### src/rtl/dram_refresh_scheduler_if.sv
// Refresh scheduler bus: Zorro II / access-controller status in, refresh strobes and backlog status out.
interface dram_refresh_scheduler_if;
    logic       ASn;
    logic       ACCESS_ACTIVE;
    logic       REF_CASn;
    logic       REF_RASn;
    logic       REF_BUSY;
    logic       REF_URGENT;
    logic [3:0] REF_PENDING;
    logic       OVERRUN;

    modport master (
        input  ASn,
        input  ACCESS_ACTIVE,
        output REF_CASn,
        output REF_RASn,
        output REF_BUSY,
        output REF_URGENT,
        output REF_PENDING,
        output OVERRUN
    );

    modport slave (
        output ASn,
        output ACCESS_ACTIVE,
        input  REF_CASn,
        input  REF_RASn,
        input  REF_BUSY,
        input  REF_URGENT,
        input  REF_PENDING,
        input  OVERRUN
    );
endinterface

### src/rtl/dram_refresh_scheduler.sv
// CAS-before-RAS refresh scheduler for the FastRAM array; backlogs refresh ticks while the
// Zorro II bus is busy and issues them back-to-back once it goes idle.
module dram_refresh_scheduler #(
    parameter int unsigned INTERVAL    = 108,
    parameter int unsigned MAX_PENDING = 8,
    parameter int unsigned CAS_CYCLES  = 1,
    parameter int unsigned RAS_CYCLES  = 2,
    parameter int unsigned PRE_CYCLES  = 1
) (
    input  logic                             CLK,
    input  logic                             RESET,
    dram_refresh_scheduler_if.master         bus
);

    localparam int unsigned CNT_W  = (INTERVAL > 1) ? $clog2(INTERVAL) : 1;
    localparam int unsigned PEND_W = 4;
    localparam int unsigned PH_MAX0 = (CAS_CYCLES > RAS_CYCLES) ? CAS_CYCLES : RAS_CYCLES;
    localparam int unsigned PH_MAX  = (PH_MAX0 > PRE_CYCLES) ? PH_MAX0 : PRE_CYCLES;
    localparam int unsigned PH_W    = $clog2(PH_MAX + 1);

    localparam logic [CNT_W-1:0]  CNT_LAST = CNT_W'(INTERVAL - 1);
    localparam logic [PEND_W-1:0] PEND_MAX = PEND_W'(MAX_PENDING);
    localparam logic [PH_W-1:0]   CAS_LOAD = PH_W'(CAS_CYCLES - 1);
    localparam logic [PH_W-1:0]   RAS_LOAD = PH_W'(RAS_CYCLES - 1);
    localparam logic [PH_W-1:0]   PRE_LOAD = PH_W'(PRE_CYCLES - 1);

    typedef enum logic [1:0] {
        ST_IDLE,
        ST_CAS,
        ST_RAS,
        ST_PRE
    } state_e;

    state_e            state_q, state_d;
    logic [PH_W-1:0]   phase_q, phase_d;
    logic [CNT_W-1:0]  cnt_q, cnt_d;
    logic [PEND_W-1:0] pend_q, pend_d;
    logic              as_meta_q, as_meta_d;
    logic              as_idle_q, as_idle_d;
    logic              urgent_q, urgent_d;
    logic              overrun_q, overrun_d;
    logic              cas_n_q, cas_n_d;
    logic              ras_n_q, ras_n_d;
    logic              busy_q, busy_d;
    logic              tick_c;
    logic              issue_c;

    // Two-flop synchroniser for the asynchronous address strobe; high means bus idle.
    always_comb begin
        as_meta_d = bus.ASn;
        as_idle_d = as_meta_q;
    end

    // Interval counter; the tick and the wrap share the same edge.
    always_comb begin
        tick_c = (cnt_q == CNT_LAST);
        cnt_d  = tick_c ? '0 : cnt_q + CNT_W'(1);
    end

    assign issue_c = (state_q == ST_IDLE) && (pend_q != '0) && as_idle_q && !bus.ACCESS_ACTIVE;

    // Backlog: a coincident tick and issue cancel out; a tick at saturation flags an overrun.
    always_comb begin
        pend_d    = pend_q;
        overrun_d = overrun_q;
        if (tick_c && !issue_c) begin
            if (pend_q >= PEND_MAX) begin
                overrun_d = 1'b1;
            end else begin
                pend_d = pend_q + PEND_W'(1);
            end
        end else if (issue_c && !tick_c) begin
            pend_d = pend_q - PEND_W'(1);
        end
        urgent_d = (pend_d == PEND_MAX);
    end

    // Sequence FSM; the phase counter is reloaded on every state entry and counts down to zero.
    always_comb begin
        state_d = state_q;
        phase_d = phase_q;
        unique case (state_q)
            ST_IDLE: begin
                if (issue_c) begin
                    state_d = ST_CAS;
                    phase_d = CAS_LOAD;
                end
            end
            ST_CAS: begin
                if (phase_q == '0) begin
                    state_d = ST_RAS;
                    phase_d = RAS_LOAD;
                end else begin
                    phase_d = phase_q - PH_W'(1);
                end
            end
            ST_RAS: begin
                if (phase_q == '0) begin
                    state_d = ST_PRE;
                    phase_d = PRE_LOAD;
                end else begin
                    phase_d = phase_q - PH_W'(1);
                end
            end
            ST_PRE: begin
                if (phase_q == '0) begin
                    state_d = ST_IDLE;
                    phase_d = '0;
                end else begin
                    phase_d = phase_q - PH_W'(1);
                end
            end
            default: begin
                state_d = ST_IDLE;
                phase_d = '0;
            end
        endcase
    end

    // Strobes are registered from the next state so they line up with the state register.
    always_comb begin
        cas_n_d = !((state_d == ST_CAS) || (state_d == ST_RAS));
        ras_n_d = (state_d != ST_RAS);
        busy_d  = (state_d != ST_IDLE);
    end

    // Asynchronous reset releases both strobes immediately, even mid-sequence.
    always_ff @(posedge CLK or posedge RESET) begin
        if (RESET) begin
            state_q   <= ST_IDLE;
            phase_q   <= '0;
            cnt_q     <= '0;
            pend_q    <= '0;
            as_meta_q <= 1'b1;
            as_idle_q <= 1'b1;
            urgent_q  <= 1'b0;
            overrun_q <= 1'b0;
            cas_n_q   <= 1'b1;
            ras_n_q   <= 1'b1;
            busy_q    <= 1'b0;
        end else begin
            state_q   <= state_d;
            phase_q   <= phase_d;
            cnt_q     <= cnt_d;
            pend_q    <= pend_d;
            as_meta_q <= as_meta_d;
            as_idle_q <= as_idle_d;
            urgent_q  <= urgent_d;
            overrun_q <= overrun_d;
            cas_n_q   <= cas_n_d;
            ras_n_q   <= ras_n_d;
            busy_q    <= busy_d;
        end
    end

    assign bus.REF_CASn    = cas_n_q;
    assign bus.REF_RASn    = ras_n_q;
    assign bus.REF_BUSY    = busy_q;
    assign bus.REF_URGENT  = urgent_q;
    assign bus.REF_PENDING = pend_q;
    assign bus.OVERRUN     = overrun_q;

endmodule

### src/flat_wrapper.sv
// flat-port wrapper written by rule: the top's interface ports become plain ports
module dram_refresh_scheduler_flat 
#(
    parameter int unsigned INTERVAL    = 108,
    parameter int unsigned MAX_PENDING = 8,
    parameter int unsigned CAS_CYCLES  = 1,
    parameter int unsigned RAS_CYCLES  = 2,
    parameter int unsigned PRE_CYCLES  = 1
)
  (CLK, RESET, bus_ASn, bus_ACCESS_ACTIVE, bus_REF_CASn, bus_REF_RASn, bus_REF_BUSY, bus_REF_URGENT, bus_REF_PENDING, bus_OVERRUN);
  dram_refresh_scheduler_if bus_i ();
  input  logic CLK;
  input  logic RESET;
  input wire logic [$bits(bus_i.ASn)-1:0] bus_ASn;
  input wire logic [$bits(bus_i.ACCESS_ACTIVE)-1:0] bus_ACCESS_ACTIVE;
  output wire logic [$bits(bus_i.REF_CASn)-1:0] bus_REF_CASn;
  output wire logic [$bits(bus_i.REF_RASn)-1:0] bus_REF_RASn;
  output wire logic [$bits(bus_i.REF_BUSY)-1:0] bus_REF_BUSY;
  output wire logic [$bits(bus_i.REF_URGENT)-1:0] bus_REF_URGENT;
  output wire logic [$bits(bus_i.REF_PENDING)-1:0] bus_REF_PENDING;
  output wire logic [$bits(bus_i.OVERRUN)-1:0] bus_OVERRUN;
  assign bus_i.ASn = bus_ASn;
  assign bus_i.ACCESS_ACTIVE = bus_ACCESS_ACTIVE;
  assign bus_REF_CASn = bus_i.REF_CASn;
  assign bus_REF_RASn = bus_i.REF_RASn;
  assign bus_REF_BUSY = bus_i.REF_BUSY;
  assign bus_REF_URGENT = bus_i.REF_URGENT;
  assign bus_REF_PENDING = bus_i.REF_PENDING;
  assign bus_OVERRUN = bus_i.OVERRUN;
  dram_refresh_scheduler #(.INTERVAL(INTERVAL), .MAX_PENDING(MAX_PENDING), .CAS_CYCLES(CAS_CYCLES), .RAS_CYCLES(RAS_CYCLES), .PRE_CYCLES(PRE_CYCLES)) u_core (.CLK(CLK), .RESET(RESET), .bus(bus_i));
endmodule
### config.mk
export PLATFORM = ihp-sg13g2
export DESIGN_NAME = dram_refresh_scheduler_flat
export DESIGN_NICKNAME = d
export VERILOG_FILES = /design/src/rtl/dram_refresh_scheduler_if.sv /design/src/rtl/dram_refresh_scheduler.sv /design/src/flat_wrapper.sv
export SDC_FILE = /design/constraint.sdc
export NUM_CORES = 1
export LEC_CHECK = 0
export ABC_CLOCK_PERIOD_IN_PS = 1050
export BUFFER_PORTS_ARGS = -buffer_cell sg13g2_buf_2
export CAP_MARGIN = 20
export CORE_AREA = 20 20 83 86
export CTS_CLUSTER_SIZE = 7
export DETAILED_ROUTE_END_ITERATION = 10
export DIE_AREA = 0 0 103 106
export PLACE_DENSITY = 0.73
export SLEW_MARGIN = 25
export SYNTH_ARGS = -nofsm -noshare
export SYNTH_HDL_FRONTEND = slang
export SYNTH_SLANG_ARGS = --single-unit
export TNS_END_PERCENT = 10
### constraint.sdc
create_clock -name CLK -period 1.05 [get_ports CLK]
set_input_delay 0.105 -clock CLK [delete_from_list [all_inputs] [get_ports CLK]]
set_output_delay 0.105 -clock CLK [all_outputs]
set_load 0.01 [all_outputs]
==> results of run 1 <==
## sequential cells by signal (all words and copies together), names as in the netlist
register / count
u_core.phase_q: 2
u_core.bus.REF_BUSY: 1
u_core.as_idle_q: 1
u_core.bus.REF_CASn: 1
u_core.as_idle_d: 1
u_core.state_q: 2
u_core.bus.REF_PENDING: 4
u_core.cnt_q: 7
u_core.bus.OVERRUN: 1
u_core.bus.REF_URGENT: 1
u_core.bus.REF_RASn: 1
## worst max-delay path: cells and delay by family (launching register included)
kind / cells / cell delay, ns
compound gates: 2 / 0.19
buf+inv: 1 / 0.11
flops: 1 / 0.21
simple gates: 3 / 0.39
## Yosys cell counts (all sizes together), types with 2 or more instances
master  instances
or2             2
nor2b           4
dfrbpq         22
inv            10
nand3           2
nor3            7
xor2            2
a21oi           7
nor4            2
nand2b          2
o21ai          11
and2            2
nand2           6
nand4           3
buf             2
nor2            9
xnor2           6
a21o            2
## area by class of cell
cell class	count	share of cell area, %
inverters	10	2.41
clock inverters	2	0.482
repair buffers	37	14.0
flip-flops and latches	22	48.0
multi-input cells	72	32.8
clock buffers	6	2.33
## power groups by stage
stage	Sequential (mW)	Clock, mW	Combinational, mW
floorplan	1.45	0	0.323
global placement	1.41	0	0.536
detailed placement	1.41	0	0.539
CTS	1.39	0.296	0.542
global route	1.40	0.331	0.611
finish	1.39	0.285	0.544
## worst max-delay path by stage
stage	to	slack [ns]
floorplan	u_core.bus.REF_URGENT$_DFF_PP0_	0.001
global placement	u_core.bus.REF_URGENT$_DFF_PP0_	0.05
detailed placement	u_core.bus.REF_URGENT$_DFF_PP0_	0.02
CTS	u_core.bus.REF_URGENT$_DFF_PP0_	0.02
global route	u_core.bus.REF_PENDING[1]$_DFF_PP0_	-0.03
finish	u_core.bus.REF_URGENT$_DFF_PP0_	0.05
## routing by layer
| layer | track usage, % | part of all wire, % | vias up | wire length, um |
|---|---|---|---|---|
| Metal5 | 0 | 0 | - | 0 |
| Metal4 | 0 | 1.7 | 0 | 50 |
| Metal3 | 5.37 | 38 | 15 | 1120 |
| Metal2 | 11.6 | 60 | 376 | 1750 |
| Metal1 | - | - | 465 | - |
## what timing repair did
| action | CTS | global route |
|---|---|---|
| hold buffers | 0 | 1 |
| pin swaps | 2 | 4 |
| hold endpoints to repair | 0 | 1 |
| endpoints found under the setup margin | 1 | 5 |
| resized for setup | 1 | 4 |
| gates cloned | 0 | 0 |
| setup buffers | 2 | 2 |
## metrics by stage
stage               utilization [%]  TNS (ns)  setup slack, ns
detailed placement             56.4         0           0.0151
CTS                            58.6         0           0.0209
floorplan                         -         0          0.00137
global placement               56.4         0           0.0496
global route                   59.8   -0.0707          -0.0290
finish                         59.8         0           0.0453
## cells by family after synthesis
kind of cell | Yosys count
XOR/XNOR | 8
AND/OR/NAND/NOR | 43
AO/OA/AOI/OAI | 21
flip-flops | 22
buffers and inverters | 12
==> metrics.md, run 1 <==
| Metric | Value |
|---|---|
| Status | `finished clean` |
| ANT nets after route | `0` |
| Simple-gate share of the synthesized area | `21.7%` |
| Setup-failing EPs final | `0` |
| Setup Crit Path Kind | `reg -> reg` |
| CP max stage delay | `0.21 ns` |
| Tapcells | `0` |
| Via count | `856` |
| Slew HR | `91.5%` |
| Worst setup SP type | `flip-flop` |
| Crit path cell chain | `nand4_1 -> or3_1 -> buf_2 -> nand2_2 -> o21ai_1 -> a21o_1` |
| Layout Cells excl Fill | `149` |
| Max Fanout on Critical Path | `4` |
| Post-route cell area | `2260 um2` |
| Rows | `16` |
| # diodes | `0` |
| GRT Total Usage | `4.00%` |
| Reg power frac | `62.7%` |
| DP Wirelength | `2210 um` |
| Flops & latches, synth | `22` |
| DIE AREA | `10,900 um2` |
| Min cycle time layout | `1.00 ns` |
| Hold path cells | `0` |
| H-Tree Depth | `2` |
| Most common cell after layout, fill and taps aside | `buf_1` |
| Placed cell count | `136` |
| DRT iter0 DRCs | `28` |
| Routed wire length per instance | `19.6 um` |
| DIE HEIGHT | `106 um` |
| Vias in the first global route | `815` |
| Sw frac | `23.6%` |
| Clock Skew | `0.0100 ns` |
| PortBufs | `12` |
| Final period utilization | `95.7%` |
| Internal Power | `1.70 mW` |
| Slowest cell on the critical path | `dfrbpq_2` |
| RePlAce Congestion | `0.460` |
| Post-Synthesis Cells | `106` |
| Mean Syn Cell Area | `17.8 um2` |
| Antenna violations before repair | `0` |
| Placed cell area | `2130 um2` |
| CP required | `1.14 ns` |
| Ranking of synthesized cells by area | `dfrbpq_1 57%, o21ai_1 5.3%, xnor2_1 4.6%` |
| Final-report max-slew violation count | `0` |
| Crit path DAT | `1.09 ns` |
| Root buffer cell | `buf_2` |
| TritonCTS clock tree | `built` |
| Clock share of power | `12.8%` |
| Reg area | `1080 um2` |
| Starting Density | `50.0%` |
| Leak Pwr | `107 nW` |
| Worst-Skew Late Latency | `0.20 ns` |
| Max-Cap Viols | `0` |
| Compound-Gate Fraction of Synth Area | `10.6%` |
| DRT Pass-1 Iters | `4` |
| Flop-to-flop setup slack | `0.05 ns` |
| Fillers | `198` |
| Worst reg2reg path startpoint | `u_core.cnt_q[5]$_DFF_PP0_` |
| Largest family of logic cells by synthesized area | `simple AND/OR/NAND/NOR gates` |
| Max Freq | `995 MHz` |
| Xor/xnor share of the synthesized area | `6.15%` |
| Clk buf depth | `2` |
| Hold Path Sink | `u_core.as_idle_q$_DFF_PP1_` |
| Core ar. | `3770 um2` |
| Setup crit start | `u_core.cnt_q[5]$_DFF_PP0_` |
| Yosys top cell by area | `dfrbpq_1` |
| DRC Markers | `0` |
| Net load switching power | `0.525 mW` |
| Pwr/cell area | `984 nW/um2` |
| Final nets | `152` |
| RR Endpoint | `u_core.bus.REF_URGENT$_DFF_PP0_` |
| Area delta synth->final | `19.6%` |
| Cts bufs inserted | `5` |
| Max-fanout violation count | `0` |
| Overall power after layout | `2.22 mW` |
| Post-synthesis mux area share | `0%` |
| Overall routed net length | `2920 um` |
| Slew @ Worst Pin | `0.214 ns` |
| Worst hold margin | `0.204 ns` |
| Synthesized net count | `110` |
| CP endpoint kind | `flip-flop` |
| Hold Crit Start | `u_core.as_idle_d$_DFF_PP1_` |
| Final hold viol count | `0` |
| Horiz. Die Dim | `103 um` |
| Reg2Reg Depth | `6` |
| Most frequent cells in the layout | `22 x buf_1, 19 x dfrbpq_1, 18 x buf_2` |
| Avg Vias per Cell | `5.74` |
| Worst-path clk slew | `0.07 ns` |
| Sequential element share of the synthesized area | `57.1%` |
| Yosys cell types | `26` |
| Share of cells above drive strength 1 | `19.5%` |
| Global-route wire length before repair | `4750 um` |
| Ys flop type | `dfrbpq_1` |
| Largest net degree at the start of global routing | `9` |
| Ys Warns | `1` |
| Cell area after synthesis | `1890 um2` |
| IO Pins | `13` |
| RSZ-0062 raised after global routing | `true` |
| CTS sink count | `22` |
| Synth top area share | `57.1%` |
| Gate power share | `24.5%` |
| HP Class | `reg -> reg` |
| VDD IR max | `0.00563 V` |
| Area of the multi-input gates | `740 um2` |
| Aggregate global routing overflow | `0` |
No activity file was read; power rests on OpenSTA's default activity.
==> run 2, diff against run 1 <==
MAX_ROUTING_LAYER = Metal4   (was unset)
==> metrics.md, run 2 (synthesis gave the netlist of run 1 again) <==
| Metric | Value |
|---|---|
| Status | `finished clean` |
| Slew HR | `91.6% (+0.12 points)` |
| Clock Skew | `0.0114 ns (+0.00141 ns)` |
| Final period utilization | `96.0% (+0.27 points)` |
| Final core utilization | `59.8% (unchanged)` |
| CTS sink count | `22 (unchanged)` |
| Routed wire length per instance | `19.7 um (+0.55%)` |
| Leak Pwr | `107 nW (unchanged)` |
| CP required | `1.14 ns (about the same)` |
| Post-route cell area | `2260 um2 (unchanged)` |
| Max-Cap Viols | `0 (unchanged)` |
| Pwr/cell area | `985 nW/um2 (about the same)` |
| Clk buf depth | `2 (unchanged)` |
| Slew @ Worst Pin | `0.211 ns (-0.00289 ns)` |
| Net load switching power | `0.526 mW (+0.13%)` |
| Setup-failing EPs final | `0 (unchanged)` |
| IO Pins | `13 (unchanged)` |
| Most common cell after layout, fill and taps aside | `buf_1` |
| RePlAce Congestion | `0.564 (+23%)` |
| Starting Density | `50.0% (unchanged)` |
| VDD IR max | `0.00568 V (+0.75%)` |
| Antenna violations before repair | `0 (unchanged)` |
| H-Tree Depth | `2 (unchanged)` |
| Max-fanout violation count | `0 (unchanged)` |
| HP Class | `reg -> reg` |
| Largest net degree at the start of global routing | `9 (unchanged)` |
| DRT Pass-1 Iters | `4 (unchanged)` |
| Worst-path clk slew | `0.07 ns (about the same)` |
| Worst hold margin | `0.204 ns (unchanged)` |
| Area delta synth->final | `19.6% (unchanged)` |
| Sw frac | `23.7% (+0.024 points)` |
| Final nets | `152 (unchanged)` |
| Number of flip-flops in the largest register | `7 (unchanged)` |
| Rows | `16 (unchanged)` |
| Overall routed net length | `2940 um (+0.55%)` |
| Worst-Skew Late Latency | `0.20 ns (about the same)` |
| Final-report max-slew violation count | `0 (unchanged)` |
| Setup Crit Path Kind | `reg -> reg` |
| Core ar. | `3770 um2 (unchanged)` |
| Internal Power | `1.70 mW (about the same)` |
| Final hold viol count | `0 (unchanged)` |
| Largest reg by FF count | `u_core.cnt_q` |
| Gate power share | `24.5% (about the same)` |
| DP Worst Slack | `0.0151 ns (unchanged)` |
| Global-route wire length before repair | `4750 um (unchanged)` |
| Aggregate global routing overflow | `0 (unchanged)` |
| Tapcells | `0 (unchanged)` |
| Placed cell area | `2130 um2 (unchanged)` |
| Avg Vias per Cell | `5.65 (-1.6%)` |
| Most frequent cells in the layout | `22 x buf_1, 19 x dfrbpq_1, 18 x buf_2` |
| TritonCTS clock tree | `built` |
| Via count | `842 (-1.6%)` |
| Crit path DAT | `1.10 ns (about the same)` |
| DIE AREA | `10,900 um2 (unchanged)` |
| DRT iter0 DRCs | `27 (-3.6%)` |
| Share of cells above drive strength 1 | `19.5% (unchanged)` |
| DIE HEIGHT | `106 um (unchanged)` |
| Setup TNS | `0 ns (unchanged)` |
| DP Wirelength | `2210 um (unchanged)` |
| Clock share of power | `12.9% (about the same)` |
| RSZ-0062 raised after global routing | `true` |
| Vias in the first global route | `820 (+0.61%)` |
| Root buffer cell | `buf_2` |
| Worst setup SP type | `flip-flop` |
| Post-layout worst setup margin | `0.0424 ns (-0.00287 ns)` |
| Min cycle time layout | `1.01 ns (+0.00287 ns)` |
| Max Freq | `992 MHz (-0.28%)` |
| DRC Markers | `0 (unchanged)` |
| Cts bufs inserted | `5 (unchanged)` |
| ANT nets after route | `0 (unchanged)` |
| CP endpoint kind | `flip-flop` |
| # diodes | `0 (unchanged)` |
| Horiz. Die Dim | `103 um (unchanged)` |
| Reg power frac | `62.7% (about the same)` |
| PortBufs | `12 (unchanged)` |
| GRT Total Usage | `5.62% (+1.6 points)` |
| Max Fanout on Critical Path | `4 (unchanged)` |
run 2: cell counts in the layout (fill, tap and decap cells not counted):
Identical to the previous run, type by type.
run 2: cell type report:
cell class	instances	area, um2
fill	198	1520
sequential	22	1080
clock buffer	6	52.6
timing repair buffer	37	316
inverter	10	54.4
multi-input combinational	72	740
clock inverter	2	10.9
run 2: path summary, 6_finish.rpt:
| check | from | endpoint | slack [ns] | depth (start not counted) |
|---|---|---|---|---|
| setup / recovery | u_core.cnt_q[5]$_DFF_PP0_ | u_core.bus.REF_URGENT$_DFF_PP0_ | 0.04 | 6 |
| hold / removal | u_core.as_idle_d$_DFF_PP1_ | u_core.as_idle_q$_DFF_PP1_ | 0.20 | 0 |
| setup reg to reg | u_core.cnt_q[5]$_DFF_PP0_ | u_core.bus.REF_URGENT$_DFF_PP0_ | 0.04 | 6 |
| hold reg to reg | u_core.as_idle_d$_DFF_PP1_ | u_core.as_idle_q$_DFF_PP1_ | 0.20 | 0 |
| max in group asynchronous | RESET | u_core.bus.REF_CASn$_DFF_PP1_ | 0.60 | 3 |
| min in group asynchronous | RESET | u_core.state_q[0]$_DFF_PP0_ | 0.27 | 2 |
run 2: metal layers:
metal | vias up | wire length [um] | part of all wire (%) | global-route usage, %
Metal5 | - | 0 | 0 | -
Metal3 | 10 | 1140 | 39 | 5.37
Metal4 | 0 | 55 | 1.9 | 0
Metal2 | 367 | 1750 | 59 | 11.6
Metal1 | 465 | - | - | -
run 2: power by group through the flow:
stage	sequential (mW)	clock (mW)	combinational, mW
floorplan	1.45	0	0.323
global placement	1.41	0	0.536
detailed placement	1.41	0	0.539
CTS	1.39	0.296	0.542
global route	1.40	0.331	0.611
finish	1.39	0.286	0.544
run 2: metrics by stage:
step / power, mW / std cells
final: 2.22 / 149
after global placement: 1.95 / 136
after floorplan: 1.77 / 106
after CTS: 2.23 / 146
after global routing: 2.34 / 149
after detailed placement: 1.95 / 136
run 2: critical path, stage by stage (launching register included):
cell	delay [ns]
dfrbpq_2	0.21
nand4_1	0.14
or3_1	0.20
buf_2	0.11
nand2_2	0.05
o21ai_1	0.07
a21o_1	0.12
run 2: repair_timing:
action                                  4_1_cts  5_1_grt
gates resized for setup                       1        4
cloned                                        0        0
setup buffers                                 2        2
endpoints found under the hold margin         0        1
pin swaps                                     2        4
hold buffers                                  0        1
endpoints found under the setup margin        1        5
